<file path="src/rtl/stopwatch_pkg.sv">
// Shared types and digit limits for the MM:SS.CC stopwatch timebase.
package stopwatch_pkg;

    typedef enum logic [1:0] {IDLE, RUN, PAUSE} sw_state_t;

    typedef logic [3:0] bcd_t;

    localparam bcd_t DIGIT9 = 4'd9;
    localparam bcd_t DIGIT5 = 4'd5;

endpackage

</file>
<file path="src/rtl/bcd_digit_inc.sv">
// One BCD digit of the stopwatch: adds carry-in through a 4-bit full-adder ripple,
// wraps past 'lim' with carry-out, and scrubs any out-of-range digit to 0.
module bcd_digit_inc
    import stopwatch_pkg::*;
(
    input  bcd_t d,
    input  logic cin,
    input  bcd_t lim,
    output bcd_t q,
    output logic cout
);

    logic [4:0] c;
    logic [3:0] s;
    logic [3:0] b_op;
    logic       illegal;
    logic       wrap;

    assign b_op = 4'b0000;
    assign c[0] = cin;

    generate
        for (genvar gi = 0; gi < 4; gi++) begin : g_fa
            assign s[gi]     = d[gi] ^ b_op[gi] ^ c[gi];
            assign c[gi + 1] = (d[gi] & b_op[gi]) | (c[gi] & (d[gi] ^ b_op[gi]));
        end
    endgenerate

    assign illegal = (d > lim);
    assign wrap    = ({c[4], s} > {1'b0, lim});

    // An illegal digit is cleared without producing a carry.
    always_comb begin
        q    = s;
        cout = 1'b0;
        if (illegal) begin
            q = 4'd0;
        end else if (wrap) begin
            q    = 4'd0;
            cout = 1'b1;
        end
    end

endmodule

</file>
<file path="src/rtl/stopwatch_time_counter.sv">
// Stopwatch timebase: IDLE/RUN/PAUSE control and a six-digit BCD MM:SS.CC count on a 100 Hz tick.
// Optional lap display freeze is built when LAP_HOLD_EN is defined.
module stopwatch_time_counter
    import stopwatch_pkg::*;
#(
    parameter int MIN_TENS_MAX = 5
) (
    input  logic        clk,
    input  logic        rst_n,
    input  logic        tick,
    input  logic        start_stop,
    input  logic        clear,
    input  logic        lap,
    output logic [23:0] digits,
    output logic        running,
    output logic        overflow
);

    sw_state_t   state_q, state_d;
    logic [23:0] cnt_q, cnt_d;
    logic        running_q, running_d;
    logic        overflow_q, overflow_d;
    logic [23:0] inc_cnt;
    logic [6:0]  carry;

    // Digit 0 is centiseconds-ones, digit 5 is minutes-tens.
    assign carry[0] = 1'b1;

    generate
        for (genvar gi = 0; gi < 6; gi++) begin : g_digit
            localparam bcd_t LIM = (gi == 3) ? DIGIT5 :
                                   (gi == 5) ? bcd_t'(MIN_TENS_MAX) : DIGIT9;
            bcd_digit_inc u_digit (
                .d    (cnt_q[gi*4 +: 4]),
                .cin  (carry[gi]),
                .lim  (LIM),
                .q    (inc_cnt[gi*4 +: 4]),
                .cout (carry[gi + 1])
            );
        end
    endgenerate

`ifdef LAP_HOLD_EN
    logic        hold_q, hold_d;
    logic [23:0] snap_q, snap_d;
`else
    logic unused_lap;
    assign unused_lap = lap;
`endif

    always_comb begin
        state_d    = state_q;
        cnt_d      = cnt_q;
        overflow_d = 1'b0;
`ifdef LAP_HOLD_EN
        hold_d     = hold_q;
        snap_d     = snap_q;
`endif
        case (state_q)
            IDLE: begin
                if (start_stop) state_d = RUN;
            end
            RUN: begin
                // A full carry chain leaves every digit at 0, which is the wrap value.
                if (tick) begin
                    cnt_d      = inc_cnt;
                    overflow_d = carry[6];
                end
`ifdef LAP_HOLD_EN
                if (lap) begin
                    hold_d = !hold_q;
                    if (!hold_q) snap_d = cnt_q;
                end
`endif
                if (start_stop) begin
                    state_d = PAUSE;
`ifdef LAP_HOLD_EN
                    hold_d  = 1'b0;
`endif
                end
            end
            PAUSE: begin
                if (clear) begin
                    state_d = IDLE;
                    cnt_d   = '0;
`ifdef LAP_HOLD_EN
                    hold_d  = 1'b0;
`endif
                end else if (start_stop) begin
                    state_d = RUN;
                end
            end
            default: state_d = IDLE;
        endcase
        running_d = (state_d == RUN);
    end

    always_ff @(posedge clk or negedge rst_n) begin
        if (!rst_n) begin
            state_q    <= IDLE;
            cnt_q      <= '0;
            running_q  <= 1'b0;
            overflow_q <= 1'b0;
`ifdef LAP_HOLD_EN
            hold_q     <= 1'b0;
            snap_q     <= '0;
`endif
        end else begin
            state_q    <= state_d;
            cnt_q      <= cnt_d;
            running_q  <= running_d;
            overflow_q <= overflow_d;
`ifdef LAP_HOLD_EN
            hold_q     <= hold_d;
            snap_q     <= snap_d;
`endif
        end
    end

`ifdef LAP_HOLD_EN
    assign digits = hold_q ? snap_q : cnt_q;
`else
    assign digits = cnt_q;
`endif
    assign running  = running_q;
    assign overflow = overflow_q;

endmodule

</file>
<file path="config.mk">
export PLATFORM = ihp-sg13g2
export DESIGN_NAME = stopwatch_time_counter
export DESIGN_NICKNAME = d
export VERILOG_FILES = /design/src/rtl/stopwatch_pkg.sv /design/src/rtl/bcd_digit_inc.sv /design/src/rtl/stopwatch_time_counter.sv
export SDC_FILE = /design/constraint.sdc
export NUM_CORES = 1
export LEC_CHECK = 0
export BUFFER_PORTS_ARGS = -buffer_cell sg13g2_buf_2
export CORE_UTILIZATION = 59
export DETAILED_ROUTE_END_ITERATION = 16
export GPL_TIMING_DRIVEN = 0
export PLACE_DENSITY = 0.95
export REMOVE_ABC_BUFFERS = 1
export SYNTH_ARGS = -nofsm -noshare
export SYNTH_HDL_FRONTEND = slang
export SYNTH_SLANG_ARGS = --single-unit
export TNS_END_PERCENT = 10
</file>
<file path="constraint.sdc">
create_clock -name clk -period 1.9 [get_ports clk]
set_input_delay 0.285 -clock clk [delete_from_list [all_inputs] [get_ports clk]]
set_output_delay 0.285 -clock clk [all_outputs]
set_load 0.03 [all_outputs]
</file>
==> impl_metrics.tcl, run 1 <==
set metrics [dict create \
    run_status "complete, no violations" \
    grt_overflow_total 0 \
    p_leak_nw 90.0 \
    postRouteWirelength_mm 5.33 \
    start_util_pct 63.6 \
    die_w_um 104 \
    grt_start_max_net_pins 9 \
    diodes 0 \
    fin_nets 236 \
    grtUsageTotal_pct 7.22 \
    syn_to_final_growth_pct 13.3 \
    p_per_area_mw_per_mm2 438 \
    yosysMostFrequentCell "o21ai_1" \
    drive_gt1_share_pct 15.6 \
    dp.cells 223 \
    dp_slack_ns 0.337 \
    cts-root-buf "buf_2" \
    netlist_area_sq_mm 0.00279 \
    clock.fmax_ghz 0.633 \
    clk_latency_ns 0.21 \
    clock_path_buffers 2 \
    yosysSeqAreaShare_pct 44.0 \
    grt_pass1_wl_mm 8.72 \
    die_h_um 104 \
    start_kind "flop" \
    ys_top_cells_by_area "dfrbpq_1 (44%), o21ai_1 (9.1%), a21o_1 (4.1%)" \
    critical_path_arrival_ns 1.68 \
    ctsResizeCount 0 \
    cts_sinks 25 \
    die_area_sq_mm 0.0108 \
    synth_commonest_cells "o21ai_1 (28), dfrbpq_1 (25), nand2_1 (15), inv_1 (14), nand3_1 (11)" \
    fin_crit_sh_pct 83.2 \
    cts.clk_slew.worst_paths_ns 0.08 \
    via_per_inst 6.36 \
    yosysWarnings 1 \
    crit_path_end_kind "flop" \
    routabilityCongestion 0.473 \
    final.min_clock_period_ns 1.58 \
    cts_buffers 5 \
    dr.pass1.iters 4 \
    hold_viol 0 \
    fin_tns_setup_ns 0 \
    worst_slack_ns 0.320 \
    hpwl_mm 4.07 \
    setup_violations 0 \
    final_util_pct 72.0 \
    crit_required_ns 2.00 \
    num-fill-cells 220 \
    synth_top_flop_cell "dfrbpq_1" \
    drv_cap 0 \
    h-tree-depth 2 \
    coreArea_sq_mm 0.00438 \
    drt_iter0_drc 135 \
    vias 1470 \
    final_max_slew_viol_count 0 \
    instances_no_fill 231 \
    grt_pass1_vias 1394 \
    syn_area_per_cell_sq_um 15.0 \
    hold_path_class "in -> reg" \
    ys_ff_latch 25 \
    tightest_slew_ns 0.244 \
    wl_per_cell_um 23.1 \
    taps 0 \
    crit_fanout 8 \
    postRouteAntennaNets 0 \
    ioPinCount 32 \
    netlist.area_leader.share_pct 44.0 \
    row_count 17 \
    cts_setup_buffers 0 \
    cts_tree "built" \
    skew_ns 0.0150 \
    cts_hold_buf 0 \
    relSlewSlack_pct 90.3 \
    rsz0062_at_grt "false" \
    drc 0 \
    fin_total_pwr_mw 1.38 \
    drv_fanout 0 \
    netlist_instances 186 \
    ir_worst_vdd_uv 5060 \
    port_buffers 28 \
    yosysTopAreaCell "dfrbpq_1" \
    critPathKind "reg -> reg" \
    yosysUniqueCellTypes 31 \
    antenna_found_initial 0 \
]
-- logic make-up after synthesis --
| family | Yosys count | share of synthesized area [%] |
|---|---|---|
| other | 1 | 0.261 |
| muxes | 5 | 3.26 |
| buffers and inverters | 23 | 5.47 |
| and+or+nand+nor | 84 | 29.5 |
| AOI/OAI and AO/OA | 46 | 16.5 |
| xor gates and xnor gates | 2 | 1.04 |
| DFF | 25 | 44.0 |
-- layout make-up --
class	instances	area, sq um	share of cell area (%)
clock buffer	5	45.4	1.44
clock inverter	3	16.3	0.518
inverter	14	76.2	2.42
multi-input combinational	137	1400	44.4
sequential	25	1220	38.8
tie	2	14.5	0.460
timing repair buffer	45	377	12.0
-- sequential cells by signal (all words and copies together) (netlist names) --
| signal | count |
|---|---|
| digits | 22 |
| overflow | 1 |
| running | 1 |
| state_q | 1 |
-- metal layers --
layer   track usage, %  wire length [um]  up-vias
Metal1               -                 -      763
Metal2            19.7              2750      637
Metal3            10.3              2250       68
Metal4          0.0911               328        2
Metal5               0                 6        -
-- critical path: stages, from the launching register on --
cell	delay, ns
dfrbpq_1	0.20
buf_1	0.13
nand3b_1	0.27
nor4_2	0.21
buf_1	0.21
nand4_1	0.18
a21o_1	0.15
a21o_1	0.11
-- per-stage QoR --
stage | cell area [sq um] | hold slack [ns]
after floorplan | 2720 | 0.302
after global placement | 2970 | 0.323
after detailed placement | 3090 | 0.330
after CTS | 3160 | 0.245
after global routing | 3160 | 0.233
final | 3160 | 0.246
-- worst paths after layout --
check | start | to | slack [ns] | cells after the start
worst max-delay path | digits[2]$_DFFE_PN0P_ | digits[16]$_DFFE_PN0P_ | 0.32 | 7
worst min-delay path | start_stop | running$_DFF_PN0_ | 0.25 | 3
worst max register to register | digits[2]$_DFFE_PN0P_ | digits[16]$_DFFE_PN0P_ | 0.32 | 7
worst min register to register | digits[20]$_DFFE_PN0P_ | digits[20]$_DFFE_PN0P_ | 0.35 | 2
max in group asynchronous | rst_n | digits[3]$_DFFE_PN0P_ | 1.25 | 3
min in group asynchronous | rst_n | digits[22]$_DFFE_PN0P_ | 0.52 | 3
-- where the power goes --
part           switching [mW]  internal [mW]
clock network           0.111         0.0577
logic                   0.240          0.131
registers              0.0596          0.784
total                   0.411          0.973
-- layout by cell type (no fill, tap or decap), types with 3 or more instances in the layout --
cell type / count
a21o_1: 9
a21oi_1: 6
and2_1: 3
buf_1: 17
buf_2: 33
dfrbpq_1: 25
inv_1: 17
mux2_1: 5
nand2_1: 15
nand2b_1: 3
nand3_1: 11
nand3b_1: 6
nand4_1: 5
nor2_1: 10
nor2b_1: 4
nor3_1: 7
nor4_1: 5
o21ai_1: 28
or2_1: 5
No activity file was read; power rests on OpenSTA's default activity.
==> run 2, diff against run 1 <==
--- a/config.mk
+++ b/config.mk
@@ -6,10 +6,10 @@
 export NUM_CORES = 1
 export LEC_CHECK = 0
 export BUFFER_PORTS_ARGS = -buffer_cell sg13g2_buf_2
-export CORE_UTILIZATION = 59
+export CORE_UTILIZATION = 50
 export DETAILED_ROUTE_END_ITERATION = 16
 export GPL_TIMING_DRIVEN = 0
-export PLACE_DENSITY = 0.95
+export PLACE_DENSITY = 0.89
 export REMOVE_ABC_BUFFERS = 1
 export SYNTH_ARGS = -nofsm -noshare
 export SYNTH_HDL_FRONTEND = slang
==> constraint.sdc (replaced) <==
create_clock -name clk -period 1.3 [get_ports clk]
set_input_delay 0.195 -clock clk [delete_from_list [all_inputs] [get_ports clk]]
set_output_delay 0.195 -clock clk [all_outputs]
set_load 0.03 [all_outputs]
==> run 2 against run 1 <==
  * The flow now finishes with violations (negative setup slack)
  * Setup slack got worse by 0.36 ns
  * Clock power rose by 91%
  * Clock skew fell by 0.0056 ns
  * Hold slack got worse by 0.054 ns
  * Critical path depth fell by 1
  * Wire length rose by 4.3%
  * Final cell count rose by 5.6%
  * Count of clock-buffer cells in the layout did not move
  * Global-route usage fell by 0.63 points
  * Combinational power rose by 58%
  * Via count rose by 3.8%
==> impl_metrics.tcl, run 2 (synthesis gave the netlist of run 1 again) <==
set metrics [dict create \
    hold_viol 0 \
    die_area_sq_mm 0.0120 \
    p_per_area_mw_per_mm2 651 \
    drt_iter0_drc 123 \
    final_max_slew_viol_count 0 \
    crit_fanout 4 \
    postRouteWirelength_mm 5.57 \
    die_h_um 110 \
    vias 1526 \
    r2r_slack_ns -0.04 \
    critPathKind "reg -> reg" \
    antenna_found_initial 0 \
    start_kind "flop" \
    crit_slowest_cell "or4_1" \
    drv_fanout 0 \
    final_cell_mix "buf_2 (32), o21ai_1 (28), buf_1 (24)" \
    ir_worst_vdd_uv 7680 \
    hpwl_mm 4.00 \
    row_count 19 \
    drc 0 \
    tightest_slew_ns 0.242 \
    hold_end "running$_DFF_PN0_" \
    critical_path_arrival_ns 1.43 \
    holdPathStages 3 \
    cts_sinks 25 \
    layout_commonest_cell "buf_2" \
    diodes 0 \
    violations "negative setup slack" \
    die_w_um 110 \
    grt_start_max_net_pins 9 \
    relSlewSlack_pct 90.3 \
    crit_path_end_kind "flop" \
    cts_hold_buf 0 \
    crit_required_ns 1.39 \
    port_buffers 28 \
    multiInputGateArea_sq_mm 0.00141 \
    path_cells "buf_8, nand3b_1, or4_1, nor4_2, mux2_1, a21o_1" \
    postRouteAntennaNets 0 \
    wl_per_cell_um 22.8 \
    h-tree-depth 2 \
    seqCellArea_sq_mm 0.00123 \
    coreArea_sq_mm 0.00531 \
    cts-root-buf "buf_4" \
    cts_buffers 5 \
    skew_ns 0.00942 \
    via_per_inst 6.25 \
    p_leak_nw 142 \
    slowest_delay_ns 0.26 \
    dr.pass1.iters 4 \
    drv_cap 0 \
    grtUsageTotal_pct 6.59 \
    clock_path_buffers 2 \
    setup_violations 6 \
    r2r_cells 6 \
    routabilityCongestion 0.478 \
    fin_nets 249 \
    syn_to_final_growth_pct 19.5 \
    largest_register_ffs 22 \
    grt_overflow_total 0 \
    start_util_pct 52.5 \
    clock.fmax_ghz 0.746 \
    r2r_start "digits[2]$_DFFE_PN0P_" \
    min-delay-start "start_stop" \
    cts_tree "built" \
    grt_pass1_wl_mm 8.94 \
    fin_crit_sh_pct 103 \
    ioPinCount 32 \
    drive_gt1_share_pct 19.7 \
    cts.clk_slew.worst_paths_ns 0.05 \
    fin_total_pwr_mw 2.16 \
    grt_pass1_vias 1468 \
    hold_path_class "in -> reg" \
    num-fill-cells 273 \
    rsz0062_at_grt "true" \
    final_util_pct 62.7 \
    worstReg2RegEnd "digits[22]$_DFFE_PN0P_" \
    run_status "finished, violations left" \
    worst_slack_ns -0.0407 \
    taps 0 \
    final.min_clock_period_ns 1.34 \
    clk_latency_ns 0.20 \
]
-- run 2: per-stage QoR --
step           setup WS (ns)  instance area, sq um  TNS (ns)  instances  hold slack [ns]
6_report             -0.0407                  3330    -0.121        244            0.191
5_1_grt               -0.119                  3330     -1.08        244            0.177
4_1_cts              0.00492                  3280         0        241            0.183
3_5_place_dp          -0.187                  3090     -2.22        222            0.336
3_3_place_gp          -0.228                  2970     -2.56        206            0.328
2_1_floorplan         -0.132                  2720    -0.787        178            0.292
-- run 2: report_power, final --
part           total (mW)  switching (mW)  internal, mW
clock network       0.323           0.174         0.149
registers            1.26          0.0902          1.17
logic               0.585           0.354         0.231
-- run 2: layer usage --
layer	wire [um]	GRT usage, %	up-vias
Metal3	2450	10.1	47
Metal5	0	0	-
Metal2	2830	17.0	684
Metal4	283	0.201	0
Metal1	-	-	795
-- run 2: timing repair --
action	4_1_cts	5_1_grt
setup buffers	11	3
pin swaps	6	5
setup endpoints to repair	21	20
gates resized for setup	7	7
-- run 2: worst max path at each step --
stage                                     start                     end  slack [ns]  cells past startpoint
after floorplan           digits[0]$_DFFE_PN0P_  digits[16]$_DFFE_PN0P_       -0.13                      5
after global placement        running$_DFF_PN0_   digits[9]$_DFFE_PN0P_       -0.23                      5
after detailed placement  digits[2]$_DFFE_PN0P_  digits[16]$_DFFE_PN0P_       -0.19                      7
after CTS                 digits[2]$_DFFE_PN0P_  digits[22]$_DFFE_PN0P_       0.005                      6
after global routing      digits[2]$_DFFE_PN0P_  digits[22]$_DFFE_PN0P_       -0.12                      6
final                     digits[2]$_DFFE_PN0P_  digits[22]$_DFFE_PN0P_       -0.04                      6
-- run 2: area by class of cell --
class / count / area share [%]
clock inverter: 3 / 0.491
multi-input combinational: 137 / 42.4
timing repair buffer: 58 / 15.1
tie: 2 / 0.436
clock buffer: 5 / 2.18
sequential: 25 / 37.1
inverter: 14 / 2.29
-- run 2: worst max-delay path, delay by kind of cell, from the launching register on --
family	cells	cell delay, ns
compound gates	1	0.10
buf+inv	1	0.07
flops	1	0.20
mux	1	0.21
simple gates	3	0.63
==> run 3, diff against run 2 <==
--- a/config.mk
+++ b/config.mk
@@ -5,13 +5,15 @@
 export SDC_FILE = /design/constraint.sdc
 export NUM_CORES = 1
 export LEC_CHECK = 0
-export BUFFER_PORTS_ARGS = -buffer_cell sg13g2_buf_2
-export CORE_UTILIZATION = 50
+export ABC_AREA = 1
+export BUFFER_PORTS_ARGS = -buffer_cell sg13g2_buf_4
+export CORE_UTILIZATION = 55
 export DETAILED_ROUTE_END_ITERATION = 16
 export GPL_TIMING_DRIVEN = 0
-export PLACE_DENSITY = 0.89
+export PLACE_DENSITY = 0.91
 export REMOVE_ABC_BUFFERS = 1
 export SYNTH_ARGS = -nofsm -noshare
 export SYNTH_HDL_FRONTEND = slang
+export SYNTH_HIERARCHICAL = 1
 export SYNTH_SLANG_ARGS = --single-unit
 export TNS_END_PERCENT = 10
==> run 3 against run 2 <==
  * The flow still finishes with violations (negative setup slack)
  * Die area rose by 34%
  * Combinational power up 120%
  * Final cell count rose to 2.6 times the previous value
  * Largest cell class unchanged
==> impl_metrics.tcl, run 3 <==
set metrics [dict create \
    port_buffers 30 \
    worstPathBufferInverterCount 44 \
    grt_overflow_total 0 \
    coreArea_sq_mm 0.00797 \
    final_cell_mix "buf_1 (154), nand2_2 (91), nand3_1 (51)" \
    p_leak_nw 136 \
    antenna_found_initial 0 \
    relSlewSlack_pct 89.1 \
    yosysTopAreaCell "dfrbpq_1" \
    switchingPower_mw 1.03 \
    grt_pass1_vias 3257 \
    h-tree-depth 2 \
    drt_iter0_drc 396 \
    fin_crit_sh_pct 327 \
    ys_ff_latch 27 \
    vias 3640 \
    postRouteWirelength_mm 14.4 \
    cp_common_cell "buf_1" \
    hold_ws_ns 0.154 \
    largest_register_ffs 24 \
    final.min_clock_period_ns 4.25 \
    syn_area_per_cell_sq_um 12.4 \
    cts_hold_buf 0 \
    crit_path_end_kind "flop" \
    clk_latency_ns 0.21 \
    start_kind "flop" \
    r2r_start "digits[1]$_DFFE_PN0P_" \
    crit_fanout 5 \
    hpwl_mm 6.62 \
    synth_comb_area_leader "simple AND/OR/NAND/NOR gates" \
    critPathKind "reg -> reg" \
    r2r_slack_ns -2.95 \
    run_status "finished, violations left" \
    ir_worst_vdd_uv 8370 \
    syn_to_final_growth_pct 46.3 \
    row_count 23 \
    synth_compound_area_share_pct 5.34 \
    muxShareOfSynthArea_pct 0 \
    netlist_instances 374 \
    yosysUniqueCellTypes 23 \
    design_area_sq_mm 0.00681 \
    drv_cap 0 \
    layout_commonest_cell "buf_1" \
    worst_slack_ns -2.95 \
    crit_end "digits[4]$_DFFE_PN0P_" \
    routabilityCongestion 0.489 \
    critical_path_arrival_ns 4.35 \
    cp_top_family "buffers and inverters" \
    cts_tree "built" \
    sw_frac_of_total_pct 34.3 \
    yosysWarnings 9 \
    synth_top_flop_cell "dfrbpq_1" \
    yosysSeqAreaShare_pct 28.4 \
    fin_nets 631 \
    seqPwrFrac_pct 46.6 \
    dr.pass1.iters 5 \
    via_per_inst 5.83 \
    postRouteAntennaNets 0 \
    violations "negative setup slack" \
    wl_per_cell_um 23.1 \
    ys_top_cells_by_area "dfrbpq_1 (28%), nand2_2 (19%), nand3_1 (9.9%)" \
    combPwrFrac_pct 42.1 \
    yosysMostFrequentCell "nand2_2" \
    cts_buffers 5 \
    setup_violations 22 \
    place_area_sq_mm 0.00541 \
    r2r_cells 55 \
    startpoint "digits[1]$_DFFE_PN0P_" \
    ioPinCount 32 \
    skew_ns 0.0101 \
    clockPowerShare_pct 11.3 \
    hold_path_class "in -> reg" \
    clock.fmax_ghz 0.235 \
    cts_sinks 27 \
    drc 0 \
    grt_start_max_net_pins 9 \
    multiInputGateArea_sq_mm 0.00299 \
    hold_viol 0 \
    grt_pass1_wl_mm 21.1 \
    taps 0 \
    cp.depth 55 \
    p_int_mw 1.97 \
    slowest_delay_ns 0.21 \
    synthSimpleGateAreaFrac_pct 53.4 \
    rsz0062_at_grt "true" \
    crit_slowest_cell "dfrbpq_2" \
    start_util_pct 58.4 \
    p_per_area_mw_per_mm2 441 \
    netlist.area_leader.share_pct 28.4 \
    cts-root-buf "buf_4" \
    final_util_pct 85.4 \
    seqCellArea_sq_mm 0.00133 \
    diodes 0 \
    die_w_um 127 \
    num-fill-cells 263 \
    clock_path_buffers 2 \
    die_h_um 127 \
    grtUsageTotal_pct 11.7 \
    cts.clk_slew.worst_paths_ns 0.06 \
    final_max_slew_viol_count 0 \
    synth-xor-area-share_pct 1.87 \
    drv_fanout 0 \
    crit_required_ns 1.40 \
    worstReg2RegEnd "digits[4]$_DFFE_PN0P_" \
    drive_gt1_share_pct 31.4 \
    synth_commonest_cells "nand2_2 (82), nand2_1 (58), nand3_1 (51), inv_1 (43), dfrbpq_1 (27)" \
    netlist_area_sq_mm 0.00465 \
    die_area_sq_mm 0.0161 \
    tightest_slew_ns 0.272 \
]
-- run 3: cell count changes after synthesis, sizes merged, moves of 7 or more --
cell / before / now
nor3: 8 / 24
nand2: 15 / 140
nor4: 7 / 0
o21ai: 28 / 1
a21o: 9 / 0
nor2b: 4 / 25
inv: 14 / 46
a21oi: 6 / 18
nand3: 11 / 51
-- run 3: repair_timing --
item / in CTS / in global routing
setup endpoints to repair: 25 / 25
hold endpoints to repair: 0 / 0
setup buffers: 126 / 48
resized for setup: 34 / 17
pin swaps: 18 / 14
-- run 3: worst min path at each step --
stage,from,endpoint,slack (ns),cells past startpoint
floorplan,start_stop,state_q[1]$_DFF_PN0_,0.28,1
global placement,digits[7]$_DFFE_PN0P_,digits[7]$_DFFE_PN0P_,0.32,2
detailed placement,digits[11]$_DFFE_PN0P_,digits[11]$_DFFE_PN0P_,0.32,2
CTS,start_stop,state_q[1]$_DFF_PN0_,0.15,2
global route,start_stop,state_q[1]$_DFF_PN0_,0.15,2
finish,start_stop,state_q[1]$_DFF_PN0_,0.15,2
-- run 3: cell type report --
type,count,share of cell area [%]
multi-input cells,291,43.9
repair buffers,197,25.1
flip-flops and latches,27,19.5
tie cells,57,6.08
inverters,46,4.32
clock buffers,5,1.07
clock inverters,1,0.0800
-- run 3: kinds of logic (layout without fill, tap and decap cells) --
logic type             Yosys count  after routing
AO/OA/AOI/OAI                   26             26
AND/OR/NAND/NOR                259            259
buffers and inverters           54            249
other                            2             57
XOR/XNOR                         6              6
flip-flops                      27             27
-- run 3: through the flow --
step                std cells  TNS (ns)  setup slack (ns)  total power [mW]
finish                    624    -43.62             -2.95              3.01
global route              624    -48.38             -3.23              3.14
detailed placement        468    -34.78             -2.78              2.26
floorplan                 421    -29.74             -2.42              1.98
global placement          451    -34.76             -2.71              2.21
CTS                       600    -33.45             -2.36              2.74
-- run 3: layer usage --
| metal | routed length, um | global-route usage, % | share of wire (%) |
|---|---|---|---|
| Metal3 | 4770 | 13.8 | 33 |
| Metal5 | 4 | 0 | 0.028 |
| Metal4 | 2570 | 3.89 | 18 |
| Metal2 | 7090 | 31.9 | 49 |
-- run 3: power groups by stage --
stage	clock network (mW)	logic (mW)	registers [mW]
2_1_floorplan	0	0.508	1.47
3_3_place_gp	0	0.811	1.40
6_report	0.340	1.27	1.40
3_5_place_dp	0	0.857	1.41
4_1_cts	0.336	1.02	1.39
5_1_grt	0.375	1.36	1.41
